[src/rtl/fft_pkg.sv]
// Shared types for the radix-2 FFT butterfly lane: controller state encoding
// and a default-width complex word.
package fft_pkg;

    localparam int FFT_N_DEFAULT = 32;

    typedef enum logic [1:0] {
        IDLE  = 2'd0,
        ISSUE = 2'd1,
        WAIT  = 2'd2,
        SEND  = 2'd3
    } fft_state_t;

    typedef struct packed {
        logic [FFT_N_DEFAULT-1:0] re;
        logic [FFT_N_DEFAULT-1:0] im;
    } cplx_t;

endpackage

[src/rtl/butterfly_addsub.sv]
// Registered butterfly datapath: c0 = a + p, c1 = a - p per real/imag lane,
// with an optional arithmetic >>1 applied to the (n+1)-bit intermediate.
module butterfly_addsub #(
    parameter int n     = 32,
    parameter bit scale = 1'b0
) (
    input  logic         clk,
    input  logic         reset,
    input  logic         en,
    input  logic [n-1:0] ar,
    input  logic [n-1:0] ac,
    input  logic [n-1:0] pr,
    input  logic [n-1:0] pc,
    output logic [n-1:0] c0r,
    output logic [n-1:0] c0c,
    output logic [n-1:0] c1r,
    output logic [n-1:0] c1c
);

    logic [2*n-1:0] a_all;
    logic [2*n-1:0] p_all;
    logic [2*n-1:0] c0_all;
    logic [2*n-1:0] c1_all;

    assign a_all = {ac, ar};
    assign p_all = {pc, pr};

    genvar gi;
    generate
        for (gi = 0; gi < 2; gi++) begin : g_lane
            logic [n-1:0] a_lane;
            logic [n-1:0] p_lane;
            logic [n:0]   sum_ext;
            logic [n:0]   dif_ext;
            logic [n-1:0] sum_sel;
            logic [n-1:0] dif_sel;
            logic [n-1:0] c0_reg;
            logic [n-1:0] c1_reg;

            assign a_lane = a_all[gi*n +: n];
            assign p_lane = p_all[gi*n +: n];

            // Sign-extended by one bit so the scaled result never wraps.
            always_comb begin
                sum_ext = {a_lane[n-1], a_lane} + {p_lane[n-1], p_lane};
                dif_ext = {a_lane[n-1], a_lane} - {p_lane[n-1], p_lane};
                sum_sel = scale ? sum_ext[n:1] : sum_ext[n-1:0];
                dif_sel = scale ? dif_ext[n:1] : dif_ext[n-1:0];
            end

            always_ff @(posedge clk) begin
                if (reset) begin
                    c0_reg <= '0;
                    c1_reg <= '0;
                end else if (en) begin
                    c0_reg <= sum_sel;
                    c1_reg <= dif_sel;
                end
            end

            assign c0_all[gi*n +: n] = c0_reg;
            assign c1_all[gi*n +: n] = c1_reg;
        end
    endgenerate

    assign c0r = c0_all[n-1:0];
    assign c0c = c0_all[2*n-1:n];
    assign c1r = c1_all[n-1:0];
    assign c1c = c1_all[2*n-1:n];

endmodule

[src/rtl/fft_butterfly_stage.sv]
// Radix-2 DIT butterfly controller: sends b*w to an external complex multiplier,
// holds a meanwhile, and returns a+bw / a-bw over a val/rdy interface.
module fft_butterfly_stage
    import fft_pkg::*;
#(
    parameter int n     = 32,
    parameter int d     = 16,
    parameter bit scale = 1'b0
) (
    input  logic         clk,
    input  logic         reset,
    input  logic         recv_val,
    output logic         recv_rdy,
    input  logic [n-1:0] ar,
    input  logic [n-1:0] ac,
    input  logic [n-1:0] br,
    input  logic [n-1:0] bc,
    input  logic [n-1:0] wr,
    input  logic [n-1:0] wc,
    output logic         mult_recv_val,
    input  logic         mult_recv_rdy,
    output logic [n-1:0] mult_ar,
    output logic [n-1:0] mult_ac,
    output logic [n-1:0] mult_br,
    output logic [n-1:0] mult_bc,
    input  logic         mult_send_val,
    output logic         mult_send_rdy,
    input  logic [n-1:0] mult_cr,
    input  logic [n-1:0] mult_cc,
    output logic         send_val,
    input  logic         send_rdy,
    output logic [n-1:0] c0r,
    output logic [n-1:0] c0c,
    output logic [n-1:0] c1r,
    output logic [n-1:0] c1c
);

    generate
        if (d >= n) begin : g_bad_frac
            $error("fft_butterfly_stage: fractional bits d must be below word width n");
        end
    endgenerate

    typedef struct packed {
        logic [n-1:0] re;
        logic [n-1:0] im;
    } word_t;

    fft_state_t state_reg, state_next;
    word_t      a_reg, b_reg, w_reg;
    logic       wait_first_reg;
    logic       capture;

    always_ff @(posedge clk) begin
        if (reset) begin
            state_reg      <= IDLE;
            a_reg          <= '0;
            b_reg          <= '0;
            w_reg          <= '0;
            wait_first_reg <= 1'b0;
        end else begin
            state_reg <= state_next;
            // High only in the first WAIT cycle, masking a stale product valid.
            wait_first_reg <= (state_reg == ISSUE);
            if (state_reg == IDLE && recv_val) begin
                a_reg.re <= ar;
                a_reg.im <= ac;
                b_reg.re <= br;
                b_reg.im <= bc;
                w_reg.re <= wr;
                w_reg.im <= wc;
            end
        end
    end

    always_comb begin
        state_next    = state_reg;
        capture       = 1'b0;
        recv_rdy      = 1'b0;
        mult_recv_val = 1'b0;
        mult_send_rdy = 1'b0;
        send_val      = 1'b0;
        case (state_reg)
            IDLE: begin
                recv_rdy = 1'b1;
                if (recv_val) state_next = ISSUE;
            end
            ISSUE: begin
                mult_recv_val = 1'b1;
                if (mult_recv_rdy) state_next = WAIT;
            end
            WAIT: begin
                mult_send_rdy = 1'b1;
                if (mult_send_val && !wait_first_reg) begin
                    capture    = 1'b1;
                    state_next = SEND;
                end
            end
            SEND: begin
                send_val = 1'b1;
                if (send_rdy) state_next = IDLE;
            end
            default: state_next = IDLE;
        endcase
    end

    assign mult_ar = b_reg.re;
    assign mult_ac = b_reg.im;
    assign mult_br = w_reg.re;
    assign mult_bc = w_reg.im;

    butterfly_addsub #(
        .n     (n),
        .scale (scale)
    ) u_addsub (
        .clk   (clk),
        .reset (reset),
        .en    (capture),
        .ar    (a_reg.re),
        .ac    (a_reg.im),
        .pr    (mult_cr),
        .pc    (mult_cc),
        .c0r   (c0r),
        .c0c   (c0c),
        .c1r   (c1r),
        .c1c   (c1c)
    );

endmodule

[config.mk]
export PLATFORM = ihp-sg13g2
export DESIGN_NAME = fft_butterfly_stage
export DESIGN_NICKNAME = d
export VERILOG_FILES = /design/src/rtl/fft_pkg.sv /design/src/rtl/butterfly_addsub.sv /design/src/rtl/fft_butterfly_stage.sv
export SDC_FILE = /design/constraint.sdc
export NUM_CORES = 1
export LEC_CHECK = 0
export BUFFER_PORTS_ARGS = -buffer_cell sg13g2_buf_4
export CORE_MARGIN = 24
export CORE_UTILIZATION = 45
export CTS_CLUSTER_DIAMETER = 100
export DETAILED_ROUTE_END_ITERATION = 6
export PLACE_DENSITY = 0.79
export SLEW_MARGIN = 40
export SYNTH_ARGS = -nofsm -noshare
export SYNTH_HDL_FRONTEND = slang
export SYNTH_SLANG_ARGS = --single-unit
[constraint.sdc]
create_clock -name clk -period 6.5 [get_ports clk]
set_input_delay 0.975 -clock clk [delete_from_list [all_inputs] [get_ports clk]]
set_output_delay 0.975 -clock clk [all_outputs]
set_load 0.1 [all_outputs]
==> results of run 1 <==
[worst max-delay path, stage by stage]
cell and delay [ns]:
buf_4 0.07, nor2b_1 0.11, a221oi_1 0.24, a21o_1 0.19
nand4_1 0.13, a221oi_1 0.31, nor2_2 0.16, a221oi_1 0.32
a221oi_1 0.21, o21ai_1 0.27, a221oi_1 0.17, nor4_1 0.22
a221oi_1 0.18, a21o_1 0.21, nand3_1 0.07, and4_1 0.17
nand4_1 0.16, nor4_1 0.20, nor4_1 0.09
[cell usage after synthesis (all sizes together)]
cell    number  area (sq um)
or4          3          43.5
buf        277          2090
nor4        21           240
and2        33           299
inv         57           310
nand3       51           463
mux4         1          38.1
a21oi      367          3330
or2         23           209
nand2b      60           544
nor2       187          1360
dfrbpq     321         15700
mux2         1          18.1
and3         8           102
nand3b      10           127
a221oi      29           421
o21ai       92           835
a21o        25           318
nand4       22           240
xor2        54           784
xnor2      102          1480
a22oi       15           163
nand2      652          4730
or3          7          88.9
nor3        53           503
and4         3          43.5
nor2b       41           372
tiehi        1          7.26
[report_power, final]
| part | internal, mW | switching [mW] |
|---|---|---|
| Clock | 1.30 | 0.637 |
| Sequential | 2.81 | 0.0554 |
| Combinational | 0.321 | 0.630 |
[cell type report]
type	instances	area, sq um	share of cell area
clock buffers	58	2630	0.0564
clock inverters	1	5.44	0.000117
inverters	57	310	0.00666
multi-input cells	1860	16800	0.360
flip-flops and latches	321	15700	0.337
tie cells	321	2330	0.0500
repair buffers	698	8850	0.190
[metrics by stage]
step | power (mW) | setup slack, ns | instances | util | hold WS [ns]
6_report | 5.75 | 2.21 | 3316 | 0.607 | 0.293
4_1_cts | 5.76 | 2.30 | 3316 | 0.607 | 0.297
3_3_place_gp | 3.80 | 2.15 | 3257 | 0.572 | 0.286
2_1_floorplan | 3.53 | 2.69 | 2836 | - | 0.287
5_1_grt | 5.92 | 1.95 | 3316 | 0.607 | 0.309
3_5_place_dp | 3.83 | 1.97 | 3257 | 0.572 | 0.290
[per-layer routing]
metal	up-vias	global-route usage	wire length [microns]
Metal2	8626	0.278	47700
Metal4	4	0.00406	4060
Metal3	548	0.180	42200
Metal5	-	0	6
Metal1	9725	-	-
[cells by family after synthesis]
logic type             after synthesis
AO/OA/AOI/OAI                      528
AND/OR/NAND/NOR                   1174
buffers and inverters              334
multiplexers                         2
flip-flops                         321
XOR/XNOR                           156
other                                1
[path summary, 6_finish.rpt]
check                                      from                            end  slack, ns  depth (start not counted)
setup / recovery                     mult_cr[0]  u_addsub.c1r[31]$_SDFFE_PP0P_       2.21                         19
hold / removal    u_addsub.c1c[24]$_SDFFE_PP0P_  u_addsub.c1c[24]$_SDFFE_PP0P_       0.29                          2
setup reg to reg         a_reg[32]$_SDFFE_PP0P_  u_addsub.c1r[31]$_SDFFE_PP0P_       2.73                         18
hold reg to reg   u_addsub.c1c[24]$_SDFFE_PP0P_  u_addsub.c1c[24]$_SDFFE_PP0P_       0.29                          2
==> results.md, run 1 <==
- Status: finished clean
- Die Area: 0.107 sq mm
- Critical path arrival: 4.45 ns
- Slew HR: 0.810
- Clock transition at path regs: 0.02 ns
- Pwr Density: 123 mW/mm^2
- Number of global-route vias before repair: 19,100
- Mean post-synth cell area: 13.9 sq um
- Placer Congestion: 0.625
- GRT Total Usage: 0.113
- # DRC: 0
- Area grow syn2layout: 33.6%
- F_max: 0.233 GHz
- Final period utilization: 0.661
- Worst-Margin Slew: 0.476 ns
- Synth Cell Area: 0.0349 sq mm
- Clk sink count: 321
- Tap cells: 0
- DP Wirelength: 79,100 microns
- Placed instance area: 0.0440 sq mm
- Worst EP required: 6.65 ns
- Peak VDD IR: 3170 uV
- Fin area: 0.0466 sq mm
- Synth warn: 1
- Min cycle time layout: 4.29 ns
- Fin. Hold Viols: 0
- Commonest non-fill, non-tap cells in the layout: nand2_1 (652), buf_4 (521), a21oi_1 (366)
- Number of DRC markers in iteration 0: 1,113
- Max-cap violations: 0
- Clock Tree Root: buf_16
- Largest net degree at the start of global routing: 9
- Register area share after synthesis: 0.451
- Setup violations, final: 0
- Row cnt: 73
- First-pass GRT wire length: 140,000 microns
- Setup Buffers After CTS: 0
- Setup_tns: 0 ns
- Vias: 18,900
- Mapped Cells: 2,516
- Hold buffer count at cts: 0
- CTS Buf Count: 50
- Vias per Instance: 5.70
- Setup CP Type: primary input to flop
- Die Wd: 326 microns
- Core area: 0.0768 sq mm
- I/O Buffers: 521
- Post-synthesis xor/xnor area fraction: 0.0649
- Max reg flops: 64
- Leakage: 2220 nW
- Clock tree buffer depth: 3
- Skew final: 0.0107 ns
- Ports: 522
- Max-slew violation count: 0
- Antenna violations before repair: 0
- Compound-Gate Fraction of Synth Area: 0.145
- Worst Setup Start Kind: primary input
- Worst-Skew Late Latency: 0.28 ns
- Cts repair resizes: 0
- Ratio of cells with drive above 1 in the final layout: 0.177
- Final wirelength: 94,000 microns
- RSZ-0062 raised after global routing: false
- Simple-Gate Fraction of Synth Area: 0.269
- Die Y: 326 microns
- Commonest non-fill, non-tap cell in the layout: nand2_1
- Critical path peak fanout: 7
- Synth Register Bits: 321
- Initial Utilization: 0.454
- DR pass1 iterations: 5
- Nets: 3,571
- Main combinational cell family by area after synthesis: simple AND/OR/NAND/NOR gates
- Post-route ant nets: 0
- H-Tree Depth: 3
- CTS tree: built
- Grt ovf: 0
- Drt wl/cell: 28.3 microns
- Class of the worst hold path: flop to flop
- # fillers: 4,021
- # diodes: 0
- CP Capture Type: flop
- Mux share of post-synthesis cell area: 0.00161
- Synth cell types: 35
- Max-fanout violation count: 0
(Power assumes the default switching activity.)
==> run 2, diff against run 1 <==
--- a/config.mk
+++ b/config.mk
@@ -10,7 +10,7 @@
 export CORE_UTILIZATION = 45
 export CTS_CLUSTER_DIAMETER = 100
 export DETAILED_ROUTE_END_ITERATION = 6
-export PLACE_DENSITY = 0.79
+export PLACE_DENSITY = 0.82
 export SLEW_MARGIN = 40
 export SYNTH_ARGS = -nofsm -noshare
 export SYNTH_HDL_FRONTEND = slang
==> constraint.sdc (replaced) <==
create_clock -name clk -period 3.65 [get_ports clk]
set_input_delay 0.5475 -clock clk [delete_from_list [all_inputs] [get_ports clk]]
set_output_delay 0.5475 -clock clk [all_outputs]
set_load 0.1 [all_outputs]
==> run 2 against run 1 <==
Compared with the run above: combinational power increased by 80%; design area increased by 0.42%; clock power increased by 77%; sequential share of layout area decreased by 0.14 points; sequential cell count unchanged; largest power group unchanged; critical path depth increased by 2; via count increased by 1.5%; first-iteration DRC count decreased by 10%; worst setup slack got worse by 2.0 ns; hold slack improved by 0.0019 ns.
==> results.md, run 2 (synthesized netlist as in run 1, its figures left out) <==
- Nets: 3,596 (+0.70%)
- Placed instance area: 0.0441 sq mm (+0.36%)
- H-Tree Depth: 3 (unchanged)
- Internal power: 7.87 mW (+78%)
- GRT Total Usage: 0.114 (+0.000618)
- Clock tree buffer depth: 3 (unchanged)
- Max-slew violation count: 0 (unchanged)
- Worst-Skew Late Latency: 0.28 ns (about the same)
- Multi-input gate area: 0.0168 sq mm (+0.14%)
- Critical path arrival: 3.60 ns (-0.85 ns)
- Clk sink count: 321 (unchanged)
- Hold_sp: u_addsub.c0r[13]$_SDFFE_PP0P_
- Critical path peak fanout: 6 (-1)
- F_max: 0.290 GHz
- Sw Ratio: 0.230 (about the same)
- Largest net degree at the start of global routing: 9 (unchanged)
- Area grow syn2layout: 34.1%
- Reg-to-reg setup timing slack: 0.29 ns (-2.44 ns)
- Placer Congestion: 0.640 (+2.5%)
- Final wirelength: 94,900 microns (+0.94%)
- Post-route ant nets: 0 (unchanged)
- Die Y: 326 microns (unchanged)
- Top routing layer used: Metal5
- Die Area: 0.107 sq mm (unchanged)
- Initial Utilization: 0.454 (unchanged)
- Slew HR: 0.800 (-0.0103)
- Hold Path End: u_addsub.c0r[13]$_SDFFE_PP0P_
- WHS: 0.295 ns (+0.00195 ns)
- Commonest non-fill, non-tap cells in the layout: nand2_1 (652), buf_4 (521), a21oi_1 (366)
- Row cnt: 73 (unchanged)
- Routed Metal4 length: 4080 microns (+0.30%)
- Core area: 0.0768 sq mm (unchanged)
- Worst Setup Start Kind: primary input
- Hold buffer count at cts: 0 (unchanged)
- Commonest non-fill, non-tap cell in the layout: nand2_1
- Reg2Reg Depth: 18 (unchanged)
- Vias: 19,200 (+1.5%)
- # diodes: 0 (unchanged)
- Max-cap violations: 0 (unchanged)
- Ports: 522 (unchanged)
- Skew final: 0.0105 ns (-0.000252 ns)
- Leakage: 2210 nW (-0.32%)
- # DRC: 0 (unchanged)
- Max reg flops: 64 (unchanged)
- Setup_tns: 0 ns (unchanged)
- Psw: 2.35 mW (+78%)
- FF/Latch Area: 0.0157 sq mm (unchanged)
- Peak VDD IR: 4470 uV (+41%)
- Drt wl/cell: 28.4 microns (+0.19%)
- Fin. Hold Viols: 0 (unchanged)
- Number of DRC markers in iteration 0: 1,000 (-10%)
- Setup CP Type: primary input to flop
- Status: finished clean
- Grt ovf: 0 (unchanged)
- Part of the power in combinational logic: 0.167 (+0.002)
- DR pass1 iterations: 5 (unchanged)
- Min cycle time layout: 3.45 ns
- Hold path cells: 2 (unchanged)
- Clock Tree Root: buf_16
- Worst-Margin Slew: 0.501 ns (+0.0258 ns)
- Clock network power share: 0.334 (-0.002)
- R2r startpoint: a_reg[37]$_SDFFE_PP0P_
- Reg-to-Reg End: u_addsub.c0r[31]$_SDFFE_PP0P_
- Clock transition at path regs: 0.03 ns (about the same)
- Worst EP required: 3.80 ns (-2.85 ns)
- Ratio of cells with drive above 1 in the final layout: 0.177 (+0.000773)
- Max-fanout violation count: 0 (unchanged)
- Part of the power in registers: 0.499 (about the same)
- First-pass GRT wire length: 141,000 microns (+0.35%)
- Die Wd: 326 microns (unchanged)
- DR WL Metal3: 41,600 microns (-1.3%)
- CTS tree: built
- Final period utilization: 0.945
- Number of global-route vias before repair: 19,100 (-0.29%)
- Pwr Density: 218 mW/mm^2 (+77%)
- Setup violations, final: 0 (unchanged)
- Tap cells: 0 (unchanged)
- DP Wirelength: 79,900 microns (+0.96%)
- Antenna violations before repair: 0 (unchanged)
- Vias per Instance: 5.74 (+0.70%)
- CP Capture Type: flop
- CTS Buf Count: 50 (unchanged)
- I/O Buffers: 521 (unchanged)
- Class of the worst hold path: flop to flop
- # fillers: 3,987 (-0.85%)
- Metal2 wire length: 49,100 microns (+2.9%)
- Total power: 10.2 mW (+78%)
- Fin area: 0.0468 sq mm (+0.42%)
## run 2: power groups by stage
stage / clock network [mW] / logic, mW / registers (mW)
3_5_place_dp: 0 / 1.68 / 5.14
3_3_place_gp: 0 / 1.65 / 5.13
5_1_grt: 3.57 / 1.83 / 5.12
6_report: 3.41 / 1.71 / 5.10
4_1_cts: 3.43 / 1.69 / 5.10
2_1_floorplan: 0 / 0.748 / 5.53
## run 2: metal layers
| layer | vias up | global-route usage |
|---|---|---|
| Metal5 | - | 0 |
| Metal4 | 2 | 0.00426 |
| Metal3 | 602 | 0.177 |
| Metal2 | 8817 | 0.285 |
| Metal1 | 9758 | - |
## run 2: worst max path at each step
| stage | start | end | slack [ns] | cells after the start |
|---|---|---|---|---|
| final | mult_cr[0] | u_addsub.c1r[31]$_SDFFE_PP0P_ | 0.20 | 21 |
| after global routing | mult_cr[0] | u_addsub.c1r[31]$_SDFFE_PP0P_ | -0.03 | 21 |
| after CTS | mult_cr[1] | u_addsub.c1r[31]$_SDFFE_PP0P_ | 0.15 | 21 |
| after detailed placement | mult_cr[1] | u_addsub.c1r[31]$_SDFFE_PP0P_ | -0.16 | 21 |
| after global placement | mult_cr[1] | u_addsub.c1r[31]$_SDFFE_PP0P_ | 0.04 | 21 |
| after floorplan | mult_cr[1] | u_addsub.c1r[31]$_SDFFE_PP0P_ | 0.27 | 24 |
## run 2: final cells by class
class | count | share of cell area
Sequential cell | 321 | 0.336
Tie cell | 321 | 0.0498
Inverter | 57 | 0.00663
Multi-Input combinational cell | 1860 | 0.359
Clock inverter | 1 | 0.000233
Clock buffer | 58 | 0.0557
Timing Repair Buffer | 723 | 0.193
## run 2: timing repair
action	4_1_cts	5_1_grt
setup buffers	0	4
endpoints found under the setup margin	0	3
resized for setup	0	3
## run 2: through the flow
| stage | util | std cells | setup slack (ns) |
|---|---|---|---|
| after CTS | 0.609 | 3337 | 0.148 |
| final | 0.609 | 3341 | 0.199 |
| after global routing | 0.609 | 3341 | -0.0305 |
| after floorplan | - | 2836 | 0.270 |
| after detailed placement | 0.574 | 3278 | -0.160 |
| after global placement | 0.574 | 3278 | 0.0438 |
## run 2: critical path, stage by stage
cell      delay (ns)
buf_4           0.07
nor2b_1         0.12
a221oi_1        0.13
nand3b_1        0.21
nand3_1         0.11
a221oi_1        0.10
buf_2           0.12
o21ai_1         0.10
nand4_1         0.24
a221oi_1        0.24
o21ai_1         0.16
a221oi_1        0.23
buf_1           0.12
nor3_1          0.05
a221oi_1        0.24
a21o_2          0.18
nand3_1         0.13
a221oi_1        0.22
o21ai_1         0.09
a221oi_1        0.14
nor4_1          0.07
